## src/rtl/seq_divider.sv

```systemverilog
// Sequential unsigned restoring divider.
// Operands A and B are loaded from a shared bus. A start pulse snapshots them
// and produces one quotient bit per clock. Quotient and remainder are reported
// together with a one-cycle done pulse. When B is zero the divider skips the
// iterations and reports quotient = all ones, remainder = A and div_by_zero.
module seq_divider #(
    parameter int WIDTH = 8
) (
    input  logic             clk,
    input  logic             resetn,
    input  logic [WIDTH-1:0] data_in,
    input  logic             load_a,
    input  logic             load_b,
    input  logic             start,
    output logic             busy,
    output logic             done,
    output logic             div_by_zero,
    output logic [WIDTH-1:0] quotient,
    output logic [WIDTH-1:0] remainder,
    output logic [WIDTH-1:0] op_a,
    output logic [WIDTH-1:0] op_b
);

    localparam int CW = (WIDTH > 2) ? $clog2(WIDTH) : 1;

    // S_ZERO is the single non-busy cycle that publishes a divide-by-zero result
    localparam logic [1:0] S_IDLE = 2'd0;
    localparam logic [1:0] S_CALC = 2'd1;
    localparam logic [1:0] S_DONE = 2'd2;
    localparam logic [1:0] S_ZERO = 2'd3;

    localparam logic [CW-1:0] LAST_BIT = CW'(WIDTH - 1);

    logic [1:0]       state_q,     state_d;
    logic [WIDTH-1:0] a_q,         a_d;
    logic [WIDTH-1:0] b_q,         b_d;
    // dvd_q shifts dividend bits out of its MSB and quotient bits into its LSB
    logic [WIDTH-1:0] dvd_q,       dvd_d;
    logic [WIDTH-1:0] dvs_q,       dvs_d;
    logic [WIDTH-1:0] rem_q,       rem_d;
    logic [CW-1:0]    cnt_q,       cnt_d;
    logic [WIDTH-1:0] quotient_q,  quotient_d;
    logic [WIDTH-1:0] remainder_q, remainder_d;
    logic             dbz_q,       dbz_d;

    // One restoring step: the shifted partial remainder is WIDTH+1 bits wide
    logic [WIDTH:0]   rem_shift;
    logic [WIDTH:0]   rem_diff;
    logic             q_bit;
    logic [WIDTH-1:0] rem_next;
    logic [WIDTH-1:0] quo_next;

    // Restoring iteration datapath
    always_comb begin
        rem_shift = {rem_q, dvd_q[WIDTH-1]};
        rem_diff  = rem_shift - {1'b0, dvs_q};
        // A set top bit means rem_shift already exceeds any WIDTH-bit divisor;
        // otherwise bit WIDTH of the difference is the borrow.
        q_bit     = rem_shift[WIDTH] | ~rem_diff[WIDTH];
        rem_next  = q_bit ? rem_diff[WIDTH-1:0] : rem_shift[WIDTH-1:0];
        quo_next  = {dvd_q[WIDTH-2:0], q_bit};
    end

    // Next-state logic for the FSM, operand registers and result registers
    always_comb begin
        // NOTE: every register defaults to its current value so no path through
        // the case statement leaves a signal unassigned and infers a latch.
        state_d     = state_q;
        a_d         = a_q;
        b_d         = b_q;
        dvd_d       = dvd_q;
        dvs_d       = dvs_q;
        rem_d       = rem_q;
        cnt_d       = cnt_q;
        quotient_d  = quotient_q;
        remainder_d = remainder_q;
        dbz_d       = dbz_q;

        // Operand loads happen in any state; the working copies are separate
        if (load_a) a_d = data_in;
        if (load_b) b_d = data_in;

        case (state_q)
            S_IDLE: begin
                if (start) begin
                    dvd_d   = a_q;
                    dvs_d   = b_q;
                    rem_d   = '0;
                    cnt_d   = '0;
                    state_d = (b_q == '0) ? S_ZERO : S_CALC;
                end
            end
            S_CALC: begin
                dvd_d = quo_next;
                rem_d = rem_next;
                cnt_d = cnt_q + 1'b1;
                if (cnt_q == LAST_BIT) begin
                    quotient_d  = quo_next;
                    remainder_d = rem_next;
                    dbz_d       = 1'b0;
                    state_d     = S_DONE;
                end
            end
            S_ZERO: begin
                quotient_d  = '1;
                remainder_d = dvd_q;
                dbz_d       = 1'b1;
                state_d     = S_DONE;
            end
            default: begin
                state_d = S_IDLE;
            end
        endcase
    end

    // State and datapath registers with asynchronous active-low reset
    always_ff @(posedge clk or negedge resetn) begin
        if (!resetn) begin
            state_q     <= S_IDLE;
            a_q         <= '0;
            b_q         <= '0;
            dvd_q       <= '0;
            dvs_q       <= '0;
            rem_q       <= '0;
            cnt_q       <= '0;
            quotient_q  <= '0;
            remainder_q <= '0;
            dbz_q       <= 1'b0;
        end else begin
            // NOTE: non-blocking assignments so all registers update from the
            // same pre-edge values regardless of statement order.
            state_q     <= state_d;
            a_q         <= a_d;
            b_q         <= b_d;
            dvd_q       <= dvd_d;
            dvs_q       <= dvs_d;
            rem_q       <= rem_d;
            cnt_q       <= cnt_d;
            quotient_q  <= quotient_d;
            remainder_q <= remainder_d;
            dbz_q       <= dbz_d;
        end
    end

    assign busy        = (state_q == S_CALC);
    assign done        = (state_q == S_DONE);
    assign div_by_zero = dbz_q;
    assign quotient    = quotient_q;
    assign remainder   = remainder_q;
    assign op_a        = a_q;
    assign op_b        = b_q;

endmodule

```

## config.mk

```make
export PLATFORM = ihp-sg13g2
export DESIGN_NAME = seq_divider
export DESIGN_NICKNAME = d
export VERILOG_FILES = /design/src/rtl/seq_divider.sv
export SDC_FILE = /design/constraint.sdc
export NUM_CORES = 1
export LEC_CHECK = 0
export BUFFER_PORTS_ARGS = -buffer_cell sg13g2_buf_2
export CAP_MARGIN = 5
export CORE_UTILIZATION = 40
export DETAILED_ROUTE_END_ITERATION = 16
export PLACE_DENSITY_LB_ADDON = 0.25
export REMOVE_ABC_BUFFERS = 1
export SLEW_MARGIN = 20
export SYNTH_ARGS = -nofsm -noshare
export SYNTH_HDL_FRONTEND = slang
export SYNTH_SLANG_ARGS = --single-unit
```

## constraint.sdc

```tcl
create_clock -name clk -period 1.6 [get_ports clk]
set_clock_uncertainty 0.05 [all_clocks]
set_input_delay 0.32 -clock clk [delete_from_list [all_inputs] [get_ports clk]]
set_output_delay 0.32 -clock clk [all_outputs]
set_load 0.02 [all_outputs]
```

## ihp-sg13g2_excerpts/config.mk

```make
# Some lines of ihp-sg13g2/config.mk
# A value set with ?= is a default, which the design's own settings replace.
export DONT_USE_CELLS += \
sg13g2_lgcp_1 \
sg13g2_sighold \
sg13g2_slgcp_1 \
sg13g2_dfrbp_2
export CORE_MARGIN ?= 17.5
export PLACE_DENSITY ?= 0.65
export MIN_ROUTING_LAYER    ?= Metal2
export MAX_ROUTING_LAYER    ?= Metal5
```

## ihp-sg13g2_excerpts/tech.lef

```lef
# Some lines of ihp-sg13g2/lef/sg13g2_tech.lef
LAYER Metal1
  TYPE ROUTING ;
  DIRECTION HORIZONTAL ;
  PITCH 0.42 ;
  WIDTH 0.16 ;
END Metal1
LAYER Metal2
  TYPE ROUTING ;
  DIRECTION VERTICAL ;
  PITCH 0.48 ;
  WIDTH 0.20 ;
END Metal2
LAYER Metal3
  TYPE ROUTING ;
  DIRECTION HORIZONTAL ;
  PITCH 0.42 ;
  WIDTH 0.20 ;
END Metal3
LAYER Metal4
  TYPE ROUTING ;
  DIRECTION VERTICAL ;
  PITCH 0.48 ;
  WIDTH 0.20 ;
END Metal4
LAYER Metal5
  TYPE ROUTING ;
  DIRECTION HORIZONTAL ;
  PITCH 0.42 ;
  WIDTH 0.20 ;
END Metal5
# Some lines of ihp-sg13g2/lef/sg13g2_stdcell.lef
SITE CoreSite
  CLASS CORE ;
  SIZE 0.48 BY 3.78 ;
END CoreSite
```

## ihp-sg13g2_excerpts/setRC.tcl

```tcl
# Some lines of ihp-sg13g2/setRC.tcl
# kohm/um and pF/um, for estimates until the routed wires are extracted.
set_layer_rc -layer Metal2 -resistance 2.53519E-03 -capacitance 1.69121E-04
set_layer_rc -layer Metal3 -resistance 1.54329E-03 -capacitance 1.82832E-04
set_layer_rc -layer Metal4 -resistance 6.31424E-04 -capacitance 1.66454E-04
set_layer_rc -layer Metal5 -resistance 6.84051E-04 -capacitance 8.57431E-05
set_wire_rc -signal -resistance 2.07259E-03 -capacitance 1.73072E-04
set_wire_rc -clock -resistance 2.48603E-03 -capacitance 1.44812E-04
```

## ihp-sg13g2_excerpts/cells.lib

```liberty
/* Parts of the Liberty data used for synthesis and timing (excerpt, values as in the source).
   Cells: for some kinds of gate, the type with the most instances after synthesis (run 1). Some
   cells of the worst setup path after synthesis (run 1) are included. Some of that path's arcs have
   their delay table, with only the index points near the path's slews and loads. Of an arc's
   conditions, only those that set its delay on the path are kept. Further tables are examples, with
   their first few index points only. Everything else is left out. */
/* ihp-sg13g2/lib/sg13g2_stdcell_typ_1p20V_25C.lib */
library (sg13g2_stdcell_typ_1p20V_25C) {
  delay_model : table_lookup;
  capacitive_load_unit (1,pf);
  leakage_power_unit : "1pW";
  time_unit : "1ns";
  voltage_unit : "1V";
  nom_temperature : 25;
  nom_voltage : 1.2;
  operating_conditions (sg13g2_stdcell_typ_1p20V_25C) {
    process : 1;
    temperature : 25;
    voltage : 1.2;
  }
  power_lut_template (POWER_7x7ds1) {
    variable_1 : input_transition_time;
    variable_2 : total_output_net_capacitance;
  }
  lu_table_template (TIMING_DELAY_7x7ds1) {
    variable_1 : input_net_transition;
    variable_2 : total_output_net_capacitance;
  }
  power_lut_template (passive_POWER_7x1ds1) {
    variable_1 : input_transition_time;
  }
  cell (sg13g2_a21oi_1) {
    area : 9.072;
    pin (Y) {
      direction : "output";
      function : "!((A1*A2)+B1)";
      timing () {
        related_pin : "A2";
        timing_sense : negative_unate;
        timing_type : combinational;
        cell_fall (TIMING_DELAY_7x7ds1) {
          index_1 ("0.0966, 0.174, 0.3294");
          index_2 ("0.001, 0.0234, 0.039");
          values ( \
            "0.0725252, 0.175583, 0.240124", \
            "0.0914559, 0.207923, 0.275062", \
            "0.117786, 0.261257, 0.336195" \
          );
        }
      }
    }
    pin (A1) {
      direction : "input";
      capacitance : 0.00301392;
    }
    pin (A2) {
      direction : "input";
      capacitance : 0.00304949;
    }
    pin (B1) {
      direction : "input";
      capacitance : 0.00287829;
    }
  }
  cell (sg13g2_a221oi_1) {
    area : 14.5152;
    pin (Y) {
      direction : "output";
      function : "!((A1*A2)+(B1*B2)+C1)";
      timing () {
        related_pin : "B2";
        timing_sense : negative_unate;
        timing_type : combinational;
        when : "(A1 * !A2 * B1 * !C1)";
        cell_rise (TIMING_DELAY_7x7ds1) {
          index_1 ("0.0186, 0.0966, 0.174");
          index_2 ("0.001, 0.0234");
          values ( \
            "0.107336, 0.3069", \
            "0.136267, 0.33759", \
            "0.157489, 0.364341" \
          );
        }
      }
    }
    pin (A1) {
      direction : "input";
      capacitance : 0.00296655;
    }
    pin (A2) {
      direction : "input";
      capacitance : 0.00300247;
    }
    pin (B1) {
      direction : "input";
      capacitance : 0.00292453;
    }
    pin (B2) {
      direction : "input";
      capacitance : 0.00302059;
    }
    pin (C1) {
      direction : "input";
      capacitance : 0.0028559;
    }
  }
  cell (sg13g2_buf_2) {
    area : 9.072;
    pin (X) {
      direction : "output";
      function : "A";
      timing () {
        related_pin : "A";
        timing_sense : positive_unate;
        timing_type : combinational;
        cell_fall (TIMING_DELAY_7x7ds1) {
          index_1 ("0.0186, 0.0966");
          index_2 ("0.001, 0.0468");
          values ( \
            "0.0610477, 0.122568", \
            "0.0973287, 0.160149" \
          );
        }
      }
    }
    pin (A) {
      direction : "input";
      capacitance : 0.00261926;
    }
  }
  cell (sg13g2_dfrbpq_1) {
    area : 48.9888;
    cell_leakage_power : 510.516;
    pin (Q) {
      direction : "output";
      function : "IQ";
      timing () {
        related_pin : "CLK";
        timing_sense : non_unate;
        timing_type : rising_edge;
        cell_rise (TIMING_DELAY_7x7ds1) {
          index_1 ("0.0186, 0.0966");
          index_2 ("0.0234, 0.039");
          values ( \
            "0.221556, 0.264872", \
            "0.259702, 0.303134" \
          );
        }
      }
    }
    pin (CLK) {
      direction : "input";
      capacitance : 0.00276968;
      internal_power () {
        rise_power (passive_POWER_7x1ds1) {
          index_1 ("0.0186, 0.0966");
          values ( \
            "0.0110468, 0.0106605" \
          );
        }
      }
    }
    pin (D) {
      direction : "input";
      capacitance : 0.00141962;
    }
    pin (RESET_B) {
      direction : "input";
      capacitance : 0.00508666;
    }
    ff (IQ,IQN) {
      clear : "RESET_B'";
      clocked_on : "CLK";
      next_state : "D";
    }
  }
  cell (sg13g2_inv_1) {
    area : 5.4432;
    cell_leakage_power : 63.0032;
    pin (Y) {
      direction : "output";
      function : "!(A)";
    }
    pin (A) {
      direction : "input";
      capacitance : 0.00286745;
    }
  }
  cell (sg13g2_nand2_1) {
    area : 7.2576;
    cell_leakage_power : 81.2456;
    pin (Y) {
      direction : "output";
      function : "!(A*B)";
    }
    pin (A) {
      direction : "input";
      capacitance : 0.00288593;
    }
    pin (B) {
      direction : "input";
      capacitance : 0.00297812;
    }
  }
  cell (sg13g2_nor2b_1) {
    area : 9.072;
    pin (Y) {
      direction : "output";
      function : "!(A+!B_N)";
      timing () {
        related_pin : "B_N";
        timing_sense : positive_unate;
        timing_type : combinational;
        cell_rise (TIMING_DELAY_7x7ds1) {
          index_1 ("0.0966, 0.174, 0.3294");
          index_2 ("0.001, 0.0234");
          values ( \
            "0.105429, 0.236985", \
            "0.126989, 0.258726", \
            "0.15766, 0.290193" \
          );
        }
      }
    }
    pin (A) {
      direction : "input";
      capacitance : 0.00292348;
    }
    pin (B_N) {
      direction : "input";
      capacitance : 0.00226593;
    }
  }
  cell (sg13g2_o21ai_1) {
    area : 9.072;
    cell_leakage_power : 126.64;
    pin (Y) {
      direction : "output";
      function : "!((A1+A2)*B1)";
      timing () {
        related_pin : "B1";
        timing_sense : negative_unate;
        timing_type : combinational;
        when : "(!A1 * A2)";
        cell_fall (TIMING_DELAY_7x7ds1) {
          index_1 ("0.0966, 0.174");
          index_2 ("0.001, 0.0234, 0.039");
          values ( \
            "0.0513187, 0.164905, 0.230136", \
            "0.0623565, 0.198658, 0.268314" \
          );
        }
      }
      internal_power () {
        related_pin : "B1";
        rise_power (POWER_7x7ds1) {
          index_1 ("0.0186, 0.0966");
          index_2 ("0.001, 0.0234, 0.039");
          values ( \
            "0.00172614, 0.00224959, 0.00224182", \
            "0.00156982, 0.00200902, 0.00204874" \
          );
        }
      }
    }
    pin (A1) {
      direction : "input";
      capacitance : 0.00337155;
    }
    pin (A2) {
      direction : "input";
      capacitance : 0.0033406;
    }
    pin (B1) {
      direction : "input";
      capacitance : 0.00320963;
    }
  }
  cell (sg13g2_xnor2_1) {
    area : 14.5152;
    pin (Y) {
      direction : "output";
      function : "!(A^B)";
      timing () {
        related_pin : "B";
        timing_sense : positive_unate;
        timing_type : combinational;
        when : "A";
        cell_rise (TIMING_DELAY_7x7ds1) {
          index_1 ("0.0186, 0.0966, 0.174");
          index_2 ("0.001, 0.0234");
          values ( \
            "0.0680719, 0.134896", \
            "0.100331, 0.168662", \
            "0.121679, 0.190904" \
          );
        }
      }
    }
    pin (A) {
      direction : "input";
      capacitance : 0.00562179;
    }
    pin (B) {
      direction : "input";
      capacitance : 0.00508831;
    }
  }
}
```

The excerpt's cells in the synthesized netlist (run 1)

Instances and area:

| cell type        | count | total area (µm²) |
|---|---|---|
| dfrbpq_1         | 62    | 3037.3 |
| o21ai_1          | 42    | 381.0 |
| nand2_1          | 41    | 297.6 |
| inv_1            | 27    | 147.0 |
| nor2b_1          | 11    | 99.8 |
| xnor2_1          | 9     | 130.6 |
| a21oi_1          | 9     | 81.6 |
| a221oi_1         | 4     | 58.1 |
| buf_2            | 1     | 9.1 |
| other types (21) | 109   | 1269.2 |
| all cells        | 315   | 5511.3 |

Worst setup path after synthesis (run 1), arc by arc

OpenSTA, ideal clock, no wires.

Path type: register to register
Launch clock arrival: 0.0000 ns

Arcs:

| cell type | pins   | transitions | input slew (ns) | fanout | load (pF) | cell delay (ns) |
|---|---|---|---|---|---|---|
| dfrbpq_1  | CLK->Q | rise->rise  | 0.0000          | 9      | 0.0250    | 0.2170 |
| nor2b_1   | B_N->Y | rise->rise  | 0.1097          | 5      | 0.0157    | 0.1956 |
| a21oi_1   | A2->Y  | rise->fall  | 0.1492          | 1      | 0.0030    | 0.0952 |
| a221oi_1  | B2->Y  | fall->rise  | 0.0577          | 1      | 0.0033    | 0.1424 |
| o21ai_1   | B1->Y  | rise->fall  | 0.1125          | 1      | 0.0026    | 0.0619 |
| buf_2     | A->X   | fall->fall  | 0.0449          | 9      | 0.0266    | 0.1079 |
| a22oi_1   | A1->Y  | fall->rise  | 0.0534          | 1      | 0.0051    | 0.0911 |
| xnor2_1   | B->Y   | rise->rise  | 0.0839          | 2      | 0.0071    | 0.1135 |
| o21ai_1   | A2->Y  | rise->fall  | 0.0973          | 1      | 0.0014    | 0.0647 |

Arrival time: 1.0893 ns
Data required time: 1.4235 ns
Path slack: 0.3342 ns

==> results of run 1 <==
## metal layers
layer	routed length (um)	vias to the layer above	GRT usage, %	share of wire [%]
Metal1	-	1315	-	-
Metal5	0	-	0	0
Metal2	5390	1141	16.6	50
Metal3	5020	74	10.8	46
Metal4	402	0	0	3.7
## layout by cell type (no fill, tap or decap), types with 10 or more instances in the layout
cell / count
dfrbpq_1: 61
buf_2: 48
o21ai_1: 42
nand2_1: 41
buf_1: 32
inv_1: 29
a22oi_1: 23
mux2_1: 20
buf_8: 17
nor2b_1: 11
nor2_1: 10
## flip-flops by register name (all words and copies together), names as in the netlist
signal,flops
cnt_q,3
div_by_zero,1
dvd_q,8
dvs_q,8
op_a,8
op_b,8
quotient,8
rem_q,8
remainder,8
state_q,2
## worst paths after layout
check | depth (start not counted) | from | endpoint | slack (ns)
worst min register to register | 2 | quotient[1] | quotient[1] | 0.25
max in group asynchronous | 3 | resetn | rem_q[7] | 0.91
worst min-delay path | 2 | data_in[4] | op_b[4] | 0.15
worst max-delay path | 7 | rem_q[2] | remainder[5] | 0.13
worst max register to register | 7 | rem_q[2] | remainder[5] | 0.13
min in group asynchronous | 1 | resetn | quotient[3] | 0.20
## power groups by stage
stage          Sequential, uW  Clock [uW]  Combinational, uW
2_1_floorplan            3210           0               1370
3_3_place_gp             3170           0               2130
3_5_place_dp             3180           0               2160
4_1_cts                  3160        1200               2170
5_1_grt                  3220        1270               2450
6_report                 3160        1180               2170
## timing repair
action	in CTS	in global routing
gates resized for setup	0	1
setup endpoints to repair	0	13
setup buffers	0	1
## cell families after synthesis
| kind of cell | count (synthesis) | share of synthesized area [%] |
|---|---|---|
| multiplexers | 20 | 6.58 |
| AND/OR/NAND/NOR | 97 | 15.1 |
| flip-flops | 62 | 55.1 |
| XOR/XNOR | 11 | 2.90 |
| buffers and inverters | 41 | 4.94 |
| AO/OA/AOI/OAI | 84 | 15.4 |
## per-stage QoR
step | worst slack [ns] | cells
after floorplan | 0.0878 | 301
final | 0.127 | 401
after CTS | 0.0668 | 400
after global placement | 0.117 | 381
after global routing | 0.00688 | 401
after detailed placement | 0.0885 | 381
## layout make-up
type / count / area (um2)
multi-input cells: 212 / 2200
inverters: 27 / 147
clock buffers: 17 / 392
repair buffers: 81 / 691
flip-flops and latches: 62 / 3040
clock inverters: 2 / 10.9
fillers: 779 / 6800
==> flow_summary.toml, run 1 <==
[outcome]
run_status = "finished, violations left"
violations = "max-fanout violations"

[cts]
cts_tree = "done"
clkSinkCount = 62
root_buffer = "buf_4"
cts_buffer_depth = 2
clkLatencyLatePin_ns = 0.32
clk_pin_slew_ns = 0.03
cts_hold_buf = 0
numCtsBuffers = 17
cts.htree.levels = 4

[layout]
finalNetCount = 414
area_delta_synth_final_pct = 17.6
drive_above_1_share_pct = 17.5
antennaDiodeCount = 0
utilization_pct = 48.8
design_area_um2 = 6480

[power_and_ir_drop]
pwr-share-comb_pct = 33.3
internal_power_uw = 4520
powerDensity_nw_per_um2 = 1000
ir_worst_vdd_v = 0.0103
power_frac_seq_pct = 48.6
leakagePower_uw = 0.460
clockPowerShare_pct = 18.1
p_total_uw = 6510
switching_share_pct = 30.6
switchingPower_uw = 1990

[timing]
finalCriticalPeriod_ns = 1.47
hold_violations = 0
period_share_pct = 92.1
slew_headroom_pct = 83.3
max_freq_mhz = 679
worst_pin_slew_ns = 0.418
setup_viol = 0
drv_slew = 0
grt_setup_unrepaired = "no"
tns_ns = 0
drv_fanout = 1
hold_ws_ns = 0.152

[logic_synthesis]
yosys-top-cells-count = "dfrbpq_1 (62), o21ai_1 (42), nand2_1 (41)"
yosys.cell_count.top_type = "dfrbpq_1"
yosysUniqueCellTypes = 30
yosysWarningCount = 1
synth-seq-area-share_pct = 55.1
synth.area.top_cells = "dfrbpq_1 (55%), o21ai_1 (6.9%), mux2_1 (6.6%)"
ys_ff_latch = 62
yosys.area.top_type = "dfrbpq_1"
yosys.area.top_type_share_pct = 55.1
netlist_instances = 315
synth_flop_cell = "dfrbpq_1"
avgSynthCellArea_um2 = 17.5
syn_area_um2 = 5510

[global_routing]
grt_usage_pct = 6.68
grt-ovfl-total = 0
grt_pass1_vias = 2599
grt_pass1_wl_um = 17500
grt_max_degree = 17
antenna_found_initial = 0

[worst_setup_path]
crit_type = "flop to flop"
endpoint_kind = "flop"
critPathSlowestCell = "dfrbpq_1"
worstPathArrival_ns = 1.61
path_cells = "nor2b_1, a21o_1, a21o_2, mux2_1, nor4_2, or2_1, nand4_1"
critPathRequiredTime_ns = 1.74
cpPeakStageDelay_ns = 0.23
cp_num_buf_inv = 0
cp_max_fo = 5
cp-start-kind = "flop"
cp_top_family = "simple AND/OR/NAND/NOR gates"

[job]
cap_viol_max_count = 0

[floorplanning]
rows = 30
die_w_um = 152
dieArea_um2 = 23200
n_tap_cell = 0
die_h_um = 152
io_pins = 48
core_um2 = 13300
initial_core_util_pct = 41.5

[place]
gp_congestion = 0.515
io_buffers = 47
place_hpwl_um = 8530
dpl-instance-area_um2 = 6070

[route]
first_pass_iters = 4
routed_via_density = 6.31
route.vias.total = 2530
drtIter0Drc = 177
drc = 0
routedWlPerCell_um = 27.0
ant_nets = 0
drt-total-wl_um = 10800

[hold_path]
min_path_type = "input port to flop"
(Power assumes the default switching activity.)
==> inputs of run 2 (changes only) <==
CORE_UTILIZATION = 35   (was 40)
==> run 2 against run 1 <==
Net effect: the run still ends with max-fanout violations unresolved; worst setup slack better by 0.030 ns; routed wire length grew 1.5%; worst hold slack worse by 0.0042 ns; critical endpoint unchanged; largest power group unchanged; utilization decreased by 5.9 points.
==> flow_summary.toml, run 2 (synthesized netlist as in run 1, its figures left out) <==
[timing]
finalCriticalPeriod_ns = 1.44
setup_viol = 0
setup_ws_ns = 0.157
max_freq_mhz = 693
hold_violations = 0
grt_setup_unrepaired = "no"
tns_ns = 0
slew_headroom_pct = 82.2
drv_slew = 0
worst_pin_slew_ns = 0.445
period_share_pct = 90.2
drv_fanout = 1

[place]
place_hpwl_um = 8600
gp_congestion = 0.521
dp_slack_ns = 0.139
dpl-instance-area_um2 = 6070
io_buffers = 47

[cts]
cts_hold_buf = 0
cts_tree = "done"
ctsResizeCount = 0
clk_pin_slew_ns = 0.03
cts_buffer_depth = 2
clkSinkCount = 62
cts_setup_buffers = 0
cts.htree.levels = 4
clkLatencyLatePin_ns = 0.33
root_buffer = "buf_4"
numCtsBuffers = 17

[layout]
design_area_um2 = 6480
area_delta_synth_final_pct = 17.5
finalNetCount = 414
antennaDiodeCount = 0
final_common_cell = "dfrbpq_1"
drive_above_1_share_pct = 17.7
layout_common_cells = "dfrbpq_1 (62), buf_2 (50), o21ai_1 (42)"

[worst_setup_path]
cp-start-kind = "flop"
crit-reg2reg-launch = "dvd_q[7]"
critPathRequiredTime_ns = 1.74
endpoint_kind = "flop"
cp-startpoint = "dvd_q[7]"
crit_type = "flop to flop"
cpPeakStageDelay_ns = 0.26
worstPathArrival_ns = 1.58
path_cells = "nor2b_2, a221oi_1, a21o_2, mux2_1, nor4_2, or2_1, nand4_1"
cp_max_fo = 5
critPathSlowestCell = "dfrbpq_1"

[power_and_ir_drop]
leakagePower_uw = 0.573
powerDensity_nw_per_um2 = 1010
ir_worst_vdd_v = 0.0195

[route]
first_pass_iters = 4
drt-total-wl_um = 11000
routed_via_density = 6.22
routedWlPerCell_um = 27.4
ant_nets = 0
drtIter0Drc = 128
route.vias.total = 2496
drc = 0

[hold_path]
min_path_type = "input port to flop"
worstHoldStart = "data_in[0]"

[global_routing]
antenna_found_initial = 0
grt-ovfl-total = 0
grt_max_degree = 17
grt_usage_pct = 6.12
grt_pass1_wl_um = 17600
grt_pass1_vias = 2596

[floorplanning]
die_w_um = 160
io_pins = 48
dieArea_um2 = 25800
initial_core_util_pct = 36.5
core_um2 = 15100
die_h_um = 160
rows = 32
n_tap_cell = 0

[outcome]
run_status = "finished, violations left"
violations = "max-fanout violations"

[job]
cap_viol_max_count = 0
run 2: changes by cell type in the layout (fill, tap and decap cells not counted):
cell | previous run | this run
buf_4 | 1 | 2
dfrbpq_2 | 1 | 0
buf_2 | 48 | 50
dfrbpq_1 | 61 | 62
buf_1 | 32 | 30
buf_8 | 17 | 16
run 2: layout make-up:
class / count / area (um2)
Clock buffer: 17 / 392
Fill cell: 931 / 8620
Multi-Input combinational cell: 212 / 2200
Inverter: 27 / 147
Sequential cell: 62 / 3040
Clock inverter: 2 / 10.9
Timing Repair Buffer: 81 / 686
run 2: per-stage QoR:
stage	std cells	total power, uW	util (%)	hold WS (ns)
after floorplan	301	4580	-	0.223
after global placement	382	5320	40.2	0.239
after detailed placement	382	5350	40.2	0.240
after CTS	401	6560	42.9	0.131
after global routing	401	6940	42.9	0.117
final	401	6510	42.9	0.148
run 2: power by group:
group / total (uW) / switching (uW) / internal, uW
logic: 2160 / 1250 / 914
clock network: 1180 / 429 / 755
registers: 3160 / 316 / 2850
run 2: worst max-delay path: cells and delay by family, from the launching register on:
kind               cells  cell delay [ns]
AOI/OAI and AO/OA      2             0.33
and+or+nand+nor        4             0.49
muxes                  1             0.18
DFF                    1             0.26
run 2: layer usage:
layer / GRT usage, % / vias up / routed length (um)
Metal4: 0 / 0 / 274
Metal5: 0 / - / 0
Metal2: 15.0 / 1144 / 5650
Metal1: - / 1314 / -
Metal3: 10.1 / 38 / 5050
run 2: worst paths after layout:
kind                           endpoint  slack (ns)  cells after the start
max                        remainder[5]        0.16                      7
min                             op_b[0]        0.15                      2
max reg2reg                remainder[5]        0.16                      7
min reg2reg                 quotient[1]        0.25                      2
max in group asynchronous      dvs_q[6]        0.91                      3
min in group asynchronous   quotient[2]        0.27                      2
==> inputs of run 3 (changes only) <==
SETUP_SLACK_MARGIN = 0.4   (was unset)
==> run 3 against run 2 <==
Net effect: the run still ends with max-fanout violations unresolved; combinational power grew 17%; non-clock buffer count up 26; sequential power is essentially flat; first-iteration DRC count up 16%; cell count increased by 6.5%; global-route usage is 0.18 points higher.
==> flow_summary.toml, run 3 (synthesized netlist as in run 1, its figures left out) <==
[timing]
slew_headroom_pct = 81.9
period_share_pct = 85.5
setup_viol = 0
grt_setup_unrepaired = "yes"
finalCriticalPeriod_ns = 1.37
hold_violations = 0
drv_slew = 0
tns_ns = 0
max_freq_mhz = 731
worst_pin_slew_ns = 0.455
hold_ws_ns = 0.147
drv_fanout = 1

[global_routing]
grt-ovfl-total = 0
grt_pass1_wl_um = 18100
antenna_found_initial = 0
grt_max_degree = 17
grt_usage_pct = 6.30
grt_pass1_vias = 2669

[worst_setup_path]
critPathSlowestCell = "dfrbpq_2"
cp-start-kind = "flop"
endpoint_kind = "flop"
path_cells = "nor2b_2, a21o_1, a21o_2, o21ai_1, buf_4, a22oi_1, xnor2_1, o21ai_1"
cp_top_family = "compound AO/OA/AOI/OAI gates"
crit_type = "flop to flop"
crit-reg2reg-launch = "rem_q[1]"
cp_max_fo = 6
cpPeakStageDelay_ns = 0.20
critPathMostFrequentCell = "o21ai_1"
worstPathArrival_ns = 1.51
cp-startpoint = "rem_q[1]"
cp_num_buf_inv = 1
critPathRequiredTime_ns = 1.74
ff2ff_setup_slack_ns = 0.23

[floorplanning]
rows = 32
core_um2 = 15100
io_pins = 48
dieArea_um2 = 25800
die_w_um = 160
n_tap_cell = 0
initial_core_util_pct = 36.5
die_h_um = 160

[layout]
antennaDiodeCount = 0
final_common_cell = "buf_2"
drive_above_1_share_pct = 24.4
area_delta_synth_final_pct = 23.2
finalNetCount = 440
layout_common_cells = "buf_2 (57), dfrbpq_1 (52), buf_1 (46)"
utilization_pct = 45.0

[power_and_ir_drop]
power_frac_seq_pct = 46.0
powerDensity_nw_per_um2 = 1010
leakagePower_uw = 0.556
clockPowerShare_pct = 17.3
pwr-share-comb_pct = 36.7
p_total_uw = 6880
switchingPower_uw = 2130
ir_worst_vdd_v = 0.0120
internal_power_uw = 4750
switching_share_pct = 30.9

[hold_path]
worstHoldStart = "data_in[6]"
min_path_type = "input port to flop"

[cts]
cts_tree = "done"
numCtsBuffers = 17
clkLatencyLatePin_ns = 0.33
cts.htree.levels = 4
cts_buffer_depth = 2
clk_pin_slew_ns = 0.03
cts_hold_buf = 0
root_buffer = "buf_4"
clkSinkCount = 62

[route]
routed_via_density = 6.10
drtIter0Drc = 148
wl_metal4_um = 154
route.vias.total = 2604
ant_nets = 0
wl_metal2_um = 6200
drc = 0
first_pass_iters = 4
wl_metal3_um = 5120
routedWlPerCell_um = 26.9
drt-total-wl_um = 11500

[place]
io_buffers = 47
gp_congestion = 0.521
place_hpwl_um = 8600

[outcome]
violations = "max-fanout violations"
run_status = "finished, violations left"

[job]
cap_viol_max_count = 0
-- run 3: cell types whose count changed in the layout (fill, tap and decap cells not counted), moves of 2 or more --
cell      previous run  this run
a21oi_2              0         4
dfrbpq_1            62        52
dfrbpq_2             0        10
buf_8               16        18
buf_2               50        57
nor2b_1             11         5
a21oi_1              9         5
buf_1               30        46
nor2b_2              1         7
-- run 3: repair_timing --
action / CTS / global route
endpoints found under the setup margin: 26 / 35
hold endpoints to repair: 0 / 0
setup buffers: 21 / 5
pin swaps: 10 / 11
resized for setup: 22 / 12
-- run 3: final cells by class --
| class | instances | area [um2] |
|---|---|---|
| clock buffers | 17 | 392 |
| clock inverters | 2 | 10.9 |
| fillers | 916 | 8310 |
| inverters | 27 | 149 |
| multi-input cells | 212 | 2260 |
| flip-flops and latches | 62 | 3060 |
| repair buffers | 107 | 927 |
-- run 3: power groups by stage --
stage | Clock (uW) | Sequential [uW] | Combinational, uW
final | 1190 | 3170 | 2530
after global routing | 1280 | 3230 | 2790
after CTS | 1210 | 3160 | 2430
after detailed placement | 0 | 3190 | 2160
after floorplan | 0 | 3210 | 1370
after global placement | 0 | 3180 | 2140
-- run 3: path summary, 6_finish.rpt --
| check | depth (start not counted) | endpoint |
|---|---|---|
| setup / recovery | 8 | remainder[6] |
| hold / removal | 2 | op_b[6] |
| setup reg to reg | 8 | remainder[6] |
| hold reg to reg | 2 | quotient[1] |
| max in group asynchronous | 3 | dvs_q[6] |
| min in group asynchronous | 2 | quotient[2] |
-- run 3: routing by layer --
metal	up-vias	track usage [%]	part of all wire [%]
Metal5	-	0	0
Metal4	0	0	1.3
Metal3	39	10.1	45
Metal2	1203	15.7	54
Metal1	1362	-	-
-- run 3: stage by stage --
stage,worst slack (ns),cell area [um2],cells
floorplan,0.0878,5390,301
global placement,0.160,6070,382
detailed placement,0.139,6070,382
CTS,0.256,6710,422
global route,0.140,6790,427
finish,0.232,6790,427
